===== src/rtl/regfile_writeback.sv =====
// regfile_writeback: write-side sequencer for the CPU register file.
// Results arriving from execute/memory (destination index + data) are
// buffered in a DEPTH-entry FIFO. Each entry is replayed to the register
// file as IDLE -> SETUP -> STROBE -> HOLD. This keeps wr/wd stable for a
// full cycle before and after every rising edge of regwrite.
// Optional feature macro: REGFILE_WB_HAZARD_EN adds read-hazard
// comparators (chk_rr1/chk_rr2 -> hazard1/hazard2) for the decode stage.
module regfile_writeback #(
  parameter int DEPTH  = 4,
  parameter int DATA_W = 32,
  parameter int ADDR_W = 5
) (
  input  logic                   clk,
  input  logic                   reset,
  input  logic                   in_valid,
  output logic                   in_ready,
  input  logic [ADDR_W-1:0]      in_rd,
  input  logic [DATA_W-1:0]      in_data,
  output logic [ADDR_W-1:0]      wr,
  output logic [DATA_W-1:0]      wd,
  output logic                   regwrite,
  output logic                   empty,
  output logic [$clog2(DEPTH):0] count
`ifdef REGFILE_WB_HAZARD_EN
  ,
  input  logic [ADDR_W-1:0]      chk_rr1,
  input  logic [ADDR_W-1:0]      chk_rr2,
  output logic                   hazard1,
  output logic                   hazard2
`endif
);

  localparam int PTR_W = $clog2(DEPTH);
  localparam int CNT_W = $clog2(DEPTH) + 1;

  localparam logic [1:0] ST_IDLE   = 2'd0;
  localparam logic [1:0] ST_SETUP  = 2'd1;
  localparam logic [1:0] ST_STROBE = 2'd2;
  localparam logic [1:0] ST_HOLD   = 2'd3;

  // FIFO storage and pointers
  logic [ADDR_W-1:0] fifo_rd_q   [DEPTH];
  logic [ADDR_W-1:0] fifo_rd_d   [DEPTH];
  logic [DATA_W-1:0] fifo_data_q [DEPTH];
  logic [DATA_W-1:0] fifo_data_d [DEPTH];
  logic [PTR_W-1:0]  wr_ptr_q, wr_ptr_d;
  logic [PTR_W-1:0]  rd_ptr_q, rd_ptr_d;
  logic [CNT_W-1:0]  count_q,  count_d;

  // Sequencer state and registered write-port outputs
  logic [1:0]        state_q, state_d;
  logic [ADDR_W-1:0] wr_q, wr_d;
  logic [DATA_W-1:0] wd_q, wd_d;
  logic              regwrite_q, regwrite_d;

  // Handshake qualifiers
  logic              ready_c;
  logic              accept;
  logic              push;
  logic              pop;
  logic [ADDR_W-1:0] head_rd;
  logic [DATA_W-1:0] head_data;

  // Handshake: ready depends only on the registered count, so a pop in the
  // same cycle never opens room for a push into a full FIFO. x0 results
  // complete the handshake but are dropped, so x0 is never written.
  always_comb begin
    ready_c   = (count_q < CNT_W'(DEPTH));
    accept    = in_valid && ready_c;
    push      = accept && (in_rd != '0);
    pop       = (state_q == ST_IDLE) && (count_q != '0);
    head_rd   = fifo_rd_q[rd_ptr_q];
    head_data = fifo_data_q[rd_ptr_q];
  end

  // FIFO next-state: write at the tail on push, advance head on pop.
  // Pointers are PTR_W wide, so they wrap modulo DEPTH naturally.
  always_comb begin
    fifo_rd_d   = fifo_rd_q;
    fifo_data_d = fifo_data_q;
    wr_ptr_d    = wr_ptr_q;
    rd_ptr_d    = rd_ptr_q;
    if (push) begin
      fifo_rd_d[wr_ptr_q]   = in_rd;
      fifo_data_d[wr_ptr_q] = in_data;
      wr_ptr_d              = wr_ptr_q + PTR_W'(1);
    end
    if (pop) begin
      rd_ptr_d = rd_ptr_q + PTR_W'(1);
    end
    count_d = count_q + CNT_W'(push) - CNT_W'(pop);
  end

  // Write sequencer: wr/wd are only loaded on IDLE->SETUP, and regwrite is
  // high only while in STROBE, giving a low cycle on both sides of the edge.
  always_comb begin
    state_d    = state_q;
    wr_d       = wr_q;
    wd_d       = wd_q;
    regwrite_d = 1'b0;
    case (state_q)
      ST_IDLE: begin
        if (pop) begin
          wr_d    = head_rd;
          wd_d    = head_data;
          state_d = ST_SETUP;
        end
      end
      ST_SETUP: begin
        regwrite_d = 1'b1;
        state_d    = ST_STROBE;
      end
      ST_STROBE: begin
        state_d = ST_HOLD;
      end
      ST_HOLD: begin
        state_d = ST_IDLE;
      end
      default: begin
        state_d = ST_IDLE;
      end
    endcase
  end

  // State registers; reset flushes the FIFO and drops regwrite on the same edge
  always_ff @(posedge clk) begin
    if (reset) begin
      for (int i = 0; i < DEPTH; i++) begin
        fifo_rd_q[i]   <= '0;
        fifo_data_q[i] <= '0;
      end
      wr_ptr_q   <= '0;
      rd_ptr_q   <= '0;
      count_q    <= '0;
      state_q    <= ST_IDLE;
      wr_q       <= '0;
      wd_q       <= '0;
      regwrite_q <= 1'b0;
    end else begin
      fifo_rd_q   <= fifo_rd_d;
      fifo_data_q <= fifo_data_d;
      wr_ptr_q    <= wr_ptr_d;
      rd_ptr_q    <= rd_ptr_d;
      count_q     <= count_d;
      state_q     <= state_d;
      wr_q        <= wr_d;
      wd_q        <= wd_d;
      regwrite_q  <= regwrite_d;
    end
  end

  // Output mapping; regwrite comes straight from its flop so it cannot glitch
  always_comb begin
    in_ready = ready_c;
    wr       = wr_q;
    wd       = wd_q;
    regwrite = regwrite_q;
    count    = count_q;
    empty    = (count_q == '0) && (state_q == ST_IDLE);
  end

`ifdef REGFILE_WB_HAZARD_EN
  logic [DEPTH-1:0] entry_valid;
  logic [PTR_W-1:0] entry_offset;
  logic             hazard1_c;
  logic             hazard2_c;

  // An entry is live when its distance from the head is below count
  always_comb begin
    entry_valid  = '0;
    entry_offset = '0;
    for (int i = 0; i < DEPTH; i++) begin
      entry_offset   = PTR_W'(i) - rd_ptr_q;
      entry_valid[i] = (CNT_W'(entry_offset) < count_q);
    end
  end

  // A read is stale if its register is queued or loaded but not yet strobed
  always_comb begin
    hazard1_c = (chk_rr1 != '0) && (state_q == ST_SETUP) && (wr_q == chk_rr1);
    hazard2_c = (chk_rr2 != '0) && (state_q == ST_SETUP) && (wr_q == chk_rr2);
    for (int i = 0; i < DEPTH; i++) begin
      if (entry_valid[i] && (chk_rr1 != '0) && (fifo_rd_q[i] == chk_rr1)) begin
        hazard1_c = 1'b1;
      end
      if (entry_valid[i] && (chk_rr2 != '0) && (fifo_rd_q[i] == chk_rr2)) begin
        hazard2_c = 1'b1;
      end
    end
    hazard1 = hazard1_c;
    hazard2 = hazard2_c;
  end
`endif

endmodule

===== config.mk =====
export PLATFORM = asap7
export DESIGN_NAME = regfile_writeback
export DESIGN_NICKNAME = d
export VERILOG_FILES = /design/src/rtl/regfile_writeback.sv
export SDC_FILE = /design/constraint.sdc
export NUM_CORES = 1
export LEC_CHECK = 0
export BUFFER_PORTS_ARGS = -buffer_cell BUFx3_ASAP7_75t_R
export CAP_MARGIN = 20
export CORE_MARGIN = 1
export CORE_UTILIZATION = 54
export CORNER = BC
export DETAILED_ROUTE_END_ITERATION = 10
export PLACE_DENSITY_LB_ADDON = 0.15
export SLEW_MARGIN = 20
export SYNTH_ARGS = -nofsm -noshare
export SYNTH_HDL_FRONTEND = slang
export SYNTH_SLANG_ARGS = --single-unit

===== constraint.sdc =====
# times in ps, capacitances in fF
create_clock -name clk -period 205 [get_ports clk]
set_input_delay 0 -clock clk [delete_from_list [all_inputs] [get_ports clk]]
set_output_delay 0 -clock clk [all_outputs]
set_load 5 [all_outputs]

==> run_results.csv, run 1 <==
group,metric,value,unit
global_routing,grt_util_m4,2.21,%
worst_setup_path,cp-startpoint,"count[2]$_SDFF_PP0_",
worst_setup_path,crit_slowest_cell,"DFFHQNx2",
clock_tree,clk_pin_slew_worst_paths,15,ps
worst_setup_path,worstPathCellList,"BUFx3, AND2x4, BUFx2, NAND2x2, OR3x1, BUFx6f, AOI21x1",
flow_run,max-cap-violations,0,
place,gp_congestion,0.542,
worst_setup_path,crit_fanout,22,
power,power.density,36700,nW/µm²
logic_synthesis,synth-seq-cells,195,
global_routing,grt-ovfl-total,0,
floorplanning,initial_core_util,55.5,%
drt,drc,0,
drt,drt_iter0_markers,163,
cells_and_area,final_util,66.2,%
floorplanning,pin_count,83,
global_routing,grtUsagem2,24.1,%
logic_synthesis,synth_top_cell_by_area,"DFFHQNx1",
timing,max_clock_freq,5020,MHz
logic_synthesis,netlist.area_leader.share,42.5,%
logic_synthesis,avgSynthCellArea,0.128,µm²
min_path,hp-start,"in_data[31]",
floorplanning,die_h,17.7,µm
cells_and_area,drive_gt1_share,39.8,%
worst_setup_path,r2r_slack,6,ps
logic_synthesis,syn_nets,1083,
power,p_leak,102,nW
power,ir_worst_vdd,0.0117,V
worst_setup_path,crit_family,"buffers and inverters",
cells_and_area,finalInstanceArea,160,µm²
power,power_frac_clock,25.4,%
clock_tree,clockRootBuffer,"BUFx4",
min_path,min_path_type,"input port to register",
timing,drv_slew,0,
power,switching_share,32.7,%
global_routing,grt_pass1_wl,4300,µm
place,port_buffers,82,
worst_setup_path,rr_startpoint,"count[2]$_SDFF_PP0_",
clock_tree,clock_latency,64,ps
floorplanning,dieWidth,17.7,µm
run_status,run_status,"finished, final reports clean",
worst_setup_path,path_buf_inv,3,
timing,timing.final.crit_share,97.1,%
worst_setup_path,arrival,250,ps
power,power_frac_seq,34.4,%
power,switchingPower,1.91,mW
clock_tree,numClockSinks,195,
floorplanning,rows,57,
logic_synthesis,ys.warnings.count,1,
global_routing,m3_usage,21.6,%
worst_setup_path,slowest_delay,48,ps
worst_setup_path,worst_setup_path_start_kind,"register",
cells_and_area,syn_to_final_growth,19.4,%
logic_synthesis,synth-seq-area-share,42.5,%
drt,ant_nets,0,
cells_and_area,insertedDiodeCount,0,
power,comb_power_share,40.2,%
worst_setup_path,required,256,ps
cells_and_area,nNetsFinal,1320,
global_routing,grt_most_used_layer,"M2",
drt,wirelength,2670,µm
logic_synthesis,syn_area,134,µm²
worst_setup_path,end_kind,"register",
timing,maxSlewHeadroom,68.5,%
clock_tree,cts_tree,"built",
worst_setup_path,crit_type,"register to register",
place,dpl_cell_area,138,µm²
logic_synthesis,syn_inst,1042,
floorplanning,coreArea,241,µm²
timing,rsz0062_at_grt,"false",
timing,fin_crit,199,ps
timing,worstMarginPinSlew,101,ps
timing,skew,4.78,ps
drt,wl_per_cell,1.90,µm
clock_tree,ctsLongestPathBuffers,2,
clock_tree,cts-buffers-inserted,17,
drt,vias,9790,
timing,hold_violations,0,
global_routing,grt_max_degree,78,
logic_synthesis,synthTopCellsByArea,"DFFHQNx1, OA211x2, NAND2x1",
power,internal_power,3.94,mW
clock_tree,htreeDepth,4,
place,dp_hpwl,1550,µm
logic_synthesis,ys_types,27,
floorplanning,dieArea,314,µm²
timing,setup_viol,0,
global_routing,grt_pass1_vias,9067,
global_routing,grtUsageTotal,10.3,%
drt,via_per_inst,6.96,
drt,dr.pass1.iters,3,
## cell usage after synthesis, drive strengths merged
master / count
NOR2: 4
AND4: 3
INV: 158
XOR2: 1
AND3: 40
AOI21: 76
XNOR2: 2
OAI21: 2
AO21: 111
OR3: 41
OA21: 2
OA211: 149
FA: 1
AND2: 7
DFFHQN: 195
OR2: 1
MAJ: 1
NAND3: 2
OR5: 1
NAND2: 153
BUF: 92
## power by group through the flow
stage	Sequential (mW)	Clock [mW]	Combinational [mW]
after floorplan	2.05	0	1.93
final	2.02	1.49	2.36
after CTS	2.02	1.49	2.32
after global routing	2.03	1.53	2.46
after detailed placement	2.07	0	2.21
after global placement	2.07	0	2.20
## flip-flops by register name, indices dropped and copies added (netlist names)
name         count
state_q          2
regwrite         1
count            3
fifo_data_q    128
wr               5
rd_ptr_q         2
fifo_rd_q       20
wd              32
wr_ptr_q         2
## per-stage QoR
step	power [mW]	setup TNS (ps)	hold slack, ps	cells	setup slack [ps]
2_1_floorplan	3.98	-1.65	11.1	1042	-1.65
3_3_place_gp	4.27	0	23.2	1178	19.1
3_5_place_dp	4.28	0	23.4	1178	17.7
4_1_cts	5.83	0	1.94	1403	0.478
5_1_grt	6.02	0	2.21	1406	1.13
6_report	5.86	0	4.82	1406	5.93
## tightest hold or removal path: stages
cell	delay (ps)
BUFx2	11
BUFx2	12
BUFx2	12
BUFx3	11
BUFx2	13
OA211x2	21
## area by class of cell
cell class | instances | area (µm²)
Tap cell | 114 | 3.32
Multi-Input combinational cell | 597 | 59.8
Clock inverter | 4 | 0.394
Fill cell | 1328 | 81.5
Sequential cell | 195 | 56.9
Inverter | 158 | 6.93
Timing Repair Buffer | 310 | 25.6
Clock buffer | 28 | 6.56
## final timing paths
| path | end | depth (start not counted) |
|---|---|---|
| max | fifo_data_q[45]$_SDFFE_PP0P_ | 7 |
| min | fifo_data_q[127]$_SDFFE_PP0P_ | 6 |
| max reg2reg | fifo_data_q[45]$_SDFFE_PP0P_ | 7 |
| min reg2reg | fifo_data_q[52]$_SDFFE_PP0P_ | 1 |
## cell families (layout without fill, tap and decap cells)
kind of cell    Yosys count  after routing  share of synthesized area, %
compound gates          340            340                          27.2
simple gates            252            252                          16.9
buf+inv                 250            500                          12.8
flops                   195            195                          42.5
xor+xnor                  3              3                         0.360
fa+ha+maj                 2              2                         0.251
## layout by cell type, fill, tap and decap left out, types with 6 or more instances in the layout
cell type / netlist / routed
AND2x2: 7 / 6
AND3x1: 40 / 40
AO21x1: 111 / 111
AOI21x1: 76 / 76
BUFx10: 0 / 17
BUFx2: 65 / 196
BUFx24: 0 / 7
BUFx3: 3 / 100
BUFx6f: 10 / 14
DFFHQNx1: 195 / 191
INVx1: 158 / 157
NAND2x1: 151 / 151
OA211x2: 149 / 149
OR3x1: 41 / 41
## layer usage
metal / up-vias / wire, µm
M6: 0 / 0
M1: 3940 / -
M4: 66 / 197
M7: - / 0
M5: 0 / 54
M3: 440 / 1330
M2: 5344 / 1090
## timing repair
item / CTS / global route
setup endpoints to repair: 1 / 1
hold buffers: 193 / 0
hold endpoints to repair: 160 / 0
setup buffers: 0 / 2
gates cloned: 0 / 1
resized for setup: 4 / 3
Power figures use the tool's default switching activity.
==> inputs of run 2 (changes only) <==
SETUP_SLACK_MARGIN = 30.0   (was default)
==> run 2 against run 1 <==
Flip-flop and latch count unchanged; clock-buffer cell count decreased by 6; setup slack improved by 8.0 ps; fmax increased by 4.2%; clock skew decreased by 0.25 ps; sequential power about the same; clock power decreased by 9%.
==> run_results.csv, run 2 (synthesis results as in run 1) <==
group,metric,value,unit
power,p_leak,114,nW
clock_tree,ctsLongestPathBuffers,2,
global_routing,grt-ovfl-total,0,
flow_run,max-cap-violations,0,
cells_and_area,finalInstanceArea,165,µm²
floorplanning,dieArea,314,µm²
timing,setup_viol,0,
power,power.density,35600,nW/µm²
cells_and_area,largest_reg_flops,128,
cells_and_area,instances_no_fill,1413,
power,p_total,5.89,mW
drt,ant_nets,0,
worst_setup_path,required,259,ps
floorplanning,coreArea,241,µm²
place,gp_congestion,0.528,
worst_setup_path,worst_setup_path_start_kind,"register",
worst_setup_path,crit_fanout,5,
drt,wirelength,2980,µm
worst_setup_path,end_kind,"register",
min_path,min_path_cells,6,
clock_tree,htreeDepth,4,
worst_setup_path,r2r_slack,14,ps
clock_tree,clk_pin_slew_worst_paths,17,ps
timing,drv_slew,0,
floorplanning,pin_count,83,
timing,max_clock_freq,5230,MHz
floorplanning,dieWidth,17.7,µm
power,ir_worst_vdd,0.0119,V
drt,wl_per_cell,2.11,µm
timing,hold_violations,0,
clock_tree,cts_tree,"built",
clock_tree,cts-buffers-inserted,17,
place,dp.cells,1179,
cells_and_area,drive_gt1_share,41.0,%
drt,dr_wl_m3,1480,µm
place,dp_hpwl,1530,µm
drt,dr_wl_m4,320,µm
clock_tree,clockRootBuffer,"BUFx4",
cells_and_area,layout_common_cells,"DFFHQNx1, BUFx2, INVx1, OA211x2, NAND2x1",
floorplanning,die_h,17.7,µm
clock_tree,numClockSinks,195,
worst_setup_path,crit_type,"register to register",
timing,skew,4.53,ps
global_routing,grtUsageTotal,10.5,%
drt,vias,10200,
timing,worstMarginPinSlew,164,ps
timing,rsz0062_at_grt,"true",
timing,tns,0,ps
timing,maxSlewHeadroom,48.9,%
worst_setup_path,rr_worst_depth,7,
place,dpl_cell_area,138,µm²
cells_and_area,insertedDiodeCount,0,
drt,dr.pass1.iters,4,
timing,fin_crit,191,ps
global_routing,grt_pass1_wl,4370,µm
run_status,run_status,"finished, final reports clean",
clock_tree,clock_latency,65,ps
cells_and_area,syn_to_final_growth,23.8,%
place,port_buffers,82,
cells_and_area,largest_register,"fifo_data_q",
global_routing,grt_max_degree,78,
cells_and_area,fill_cells,1244,
cells_and_area,layout_commonest_cell,"DFFHQNx1",
drt,wl_m2,1120,µm
floorplanning,initial_core_util,55.5,%
drt,via_per_inst,7.21,
timing,timing.final.crit_share,93.2,%
floorplanning,rows,57,
global_routing,grt_pass1_vias,8994,
min_path,min_path_type,"input port to register",
drt,drt_iter0_markers,205,
cells_and_area,nNetsFinal,1327,
drt,drc,0,
cells_and_area,final_util,68.7,%
worst_setup_path,arrival,245,ps
## run 2: cell count changes in the layout (fill, tap and decap cells not counted), moves of 4 or more
cell	previous run	this run
BUFx2	196	156
BUFx12f	0	17
NAND2x2	2	8
BUFx6f	14	35
BUFx4f	1	6
BUFx24	7	3
NAND2x1	151	146
## run 2: timing repair
item,CTS,global route
setup buffers,7,16
setup endpoints to repair,85,181
gates cloned,4,19
gates resized for setup,26,88
pin swaps,3,9
endpoints found under the hold margin,163,5
hold buffers,153,3
## run 2: routing by layer
metal	track usage [%]	share of wire, %
M2	24.8	38
M3	21.6	50
M4	2.45	11
M5	2.40	2.0
M6	0	0
M7	0	0
## run 2: worst max-delay path, stage by stage (launching register included)
cell and delay (ps):
DFFHQNx2 50, BUFx6f 18, AND2x4 17, AND2x4 16, OR2x6 19, AOI21x1 12
FAx1 36, NOR2x1 10
## run 2: report_power, final
part | switching (mW) | internal (mW)
Sequential | 0.162 | 1.86
Clock | 0.612 | 0.743
Combinational | 1.24 | 1.27
## run 2: final timing paths
check                                                     end                          from
worst min-delay path            fifo_data_q[102]$_SDFFE_PP0P_                    in_data[6]
worst min register to register   fifo_data_q[52]$_SDFFE_PP0P_  fifo_data_q[52]$_SDFFE_PP0P_
worst max register to register            count[1]$_SDFF_PP0_           count[2]$_SDFF_PP0_
worst max-delay path                      count[1]$_SDFF_PP0_           count[2]$_SDFF_PP0_
## run 2: layout make-up
| class | count | area (µm²) | area share, % |
|---|---|---|---|
| Sequential cell | 195 | 56.9 | 34.4 |
| Inverter | 158 | 6.95 | 4.20 |
| Tap cell | 114 | 3.32 | 2.01 |
| Timing Repair Buffer | 316 | 30.7 | 18.6 |
| Clock inverter | 10 | 1.98 | 1.20 |
| Clock buffer | 22 | 5.03 | 3.04 |
| Multi-Input combinational cell | 598 | 60.6 | 36.6 |
## run 2: through the flow
step                hold WS, ps  setup WS, ps
finish                     2.83          13.9
floorplan                  11.1          2.30
detailed placement         23.4          17.6
global placement           23.3          18.1
global route              0.400          7.59
CTS                        1.41          16.5
==> inputs of run 3 (changes only) <==
BUFFER_PORTS_ARGS = default   (was -buffer_cell BUFx3_ASAP7_75t_R)
CORE_UTILIZATION = 57   (was 54)
DONT_BUFFER_PORTS = 1   (was default)
==> run 3 against run 2 <==
The run now ends with negative hold slack unresolved; total power shrank 6.7%; utilization shrank 2.2 points; flip-flop and latch count is the same; via count shrank 6.3%; non-clock buffer count shrank 78.
==> run_results.csv, run 3 (synthesis results as in run 1) <==
group,metric,value,unit
timing,hold_violations,77,
cells_and_area,layout_commonest_cell,"BUFx2",
timing,worstMarginPinSlew,75.8,ps
drt,dr.pass1.iters,4,
worst_setup_path,end_kind,"register",
drt,wl_m2,1030,µm
timing,maxSlewHeadroom,76.3,%
worst_setup_path,required,265,ps
drt,drc,0,
timing,tns,0,ps
cells_and_area,insertedDiodeCount,0,
timing,max_clock_freq,5350,MHz
clock_tree,htreeDepth,4,
cells_and_area,largest_register,"fifo_data_q",
timing,fin_crit,187,ps
drt,wirelength,2660,µm
global_routing,grt_pass1_vias,8649,
flow_run,max-cap-violations,0,
floorplanning,dieWidth,17.3,µm
worst_setup_path,crit_slowest_cell,"DFFHQNx2",
clock_tree,numClockSinks,195,
floorplanning,coreArea,231,µm²
worst_setup_path,path_buf_inv,2,
worst_setup_path,r2r_slack,18,ps
timing,timing.final.crit_share,91.2,%
cells_and_area,drive_gt1_share,36.8,%
clock_tree,cts-buffers-inserted,17,
worst_setup_path,crit_fanout,31,
floorplanning,pin_count,83,
run_status,failed_checks,"negative hold slack",
drt,dr_wl_m4,232,µm
clock_tree,clk_pin_slew_worst_paths,16,ps
min_path,min_path_type,"input port to register",
cells_and_area,largest_reg_flops,128,
timing,drv_slew,0,
worst_setup_path,arrival,247,ps
drt,wl_per_cell,2.00,µm
cells_and_area,nNetsFinal,1248,
power,ir_worst_vdd,0.0119,V
clock_tree,clock_latency,64,ps
worst_setup_path,slowest_delay,53,ps
worst_setup_path,crit_family,"flip-flops",
timing,whs,-49.7,ps
power,p_leak,96.4,nW
place,port_buffers,0,
place,gp_congestion,0.546,
drt,drt_iter0_markers,139,
place,place_ws,19.8,ps
cells_and_area,fill_cells,1244,
power,power.density,35800,nW/µm²
worst_setup_path,crit_type,"register to register",
place,dp_hpwl,1540,µm
clock_tree,ctsLongestPathBuffers,2,
global_routing,grtUsageTotal,10.8,%
timing,post-route-worst-setup-slack,18.1,ps
worst_setup_path,worstPathCellList,"AND2x4, BUFx6f, NAND3x2, BUFx12f, NAND2x1, OA211x2",
global_routing,grt-ovfl-total,0,
drt,dr_wl_m3,1340,µm
clock_tree,ctsHoldBuffers,194,
timing,rsz0062_at_grt,"true",
global_routing,grt_max_degree,79,
timing,skew,4.73,ps
clock_tree,clockRootBuffer,"BUFx4",
floorplanning,initial_core_util,57.8,%
clock_tree,cts_tree,"built",
cells_and_area,syn_to_final_growth,14.8,%
drt,ant_nets,0,
drt,via_per_inst,7.16,
worst_setup_path,worst_setup_path_start_kind,"register",
floorplanning,dieArea,300,µm²
floorplanning,die_h,17.3,µm
cells_and_area,layout_common_cells,"BUFx2, DFFHQNx1, INVx1, NAND2x1, OA211x2",
floorplanning,rows,56,
global_routing,grt_pass1_wl,4230,µm
timing,setup_viol,0,
run_status,run_status,"finished, violations left",
drt,vias,9540,
==> run 3: cell count changes in the layout (fill, tap and decap cells not counted), moves of 3 or more <==
cell / before / now
BUFx12f: 17 / 4
BUFx2: 156 / 194
BUFx3: 98 / 18
BUFx4: 4 / 1
BUFx4f: 6 / 2
BUFx6f: 35 / 18
NAND2x1: 146 / 150
NAND2x2: 8 / 3
==> run 3: path summary, 6_finish.rpt <==
| check | start | end | cells past startpoint |
|---|---|---|---|
| worst max-delay path | count[2]$_SDFF_PP0_ | fifo_data_q[8]$_SDFFE_PP0P_ | 6 |
| worst min-delay path | reset | fifo_data_q[75]$_SDFFE_PP0P_ | 2 |
| worst max register to register | count[2]$_SDFF_PP0_ | fifo_data_q[8]$_SDFFE_PP0P_ | 6 |
| worst min register to register | fifo_rd_q[6]$_SDFFE_PP0P_ | fifo_rd_q[6]$_SDFFE_PP0P_ | 1 |
==> run 3: cell type report <==
cell class | instances | area, µm² | share of cell area [%]
Timing Repair Buffer | 238 | 20.1 | 13.1
Clock inverter | 12 | 1.94 | 1.26
Tap cell | 112 | 3.27 | 2.13
Sequential cell | 195 | 56.9 | 37.1
Inverter | 158 | 6.95 | 4.53
Clock buffer | 20 | 4.16 | 2.71
Multi-Input combinational cell | 597 | 60.1 | 39.2
==> run 3: power by group <==
part	internal, mW	total (mW)	switching, mW
registers	1.86	2.01	0.154
clock network	0.619	1.22	0.601
logic	1.08	2.26	1.18
==> run 3: through the flow <==
step / hold slack (ps) / util (%) / area [µm²] / std cells / total power, mW
4_1_cts: -56.5 / 65.8 / 152 / 1325 / 5.42
3_3_place_gp: 9.16 / 56.8 / 131 / 1097 / 4.10
5_1_grt: -57.5 / 66.4 / 153 / 1332 / 5.63
6_report: -49.7 / 66.4 / 153 / 1332 / 5.49
3_5_place_dp: 10.4 / 56.8 / 131 / 1097 / 4.11
2_1_floorplan: 11.1 / - / 134 / 1042 / 4.00
==> run 3: repair_timing <==
item                                   4_1_cts  5_1_grt
gates cloned                                 0        2
setup endpoints to repair                   80      135
gates resized for setup                     15       19
endpoints found under the hold margin      174       77
pin swaps                                    0       22
setup buffers                                2        5
==> run 3: worst register-to-register path: stages (launching register included) <==
cell and delay, ps:
DFFHQNx2 53, AND2x4 22, BUFx6f 14, NAND3x2 18
BUFx12f 20, NAND2x1 28, OA211x2 27
==> run 3: routing by layer <==
layer | GRT usage [%] | up-vias
M1 | - | 3795
M2 | 25.2 | 5140
M3 | 22.6 | 531
M4 | 2.41 | 72
M5 | 1.93 | 2
M6 | 0 | 0
M7 | 0 | -
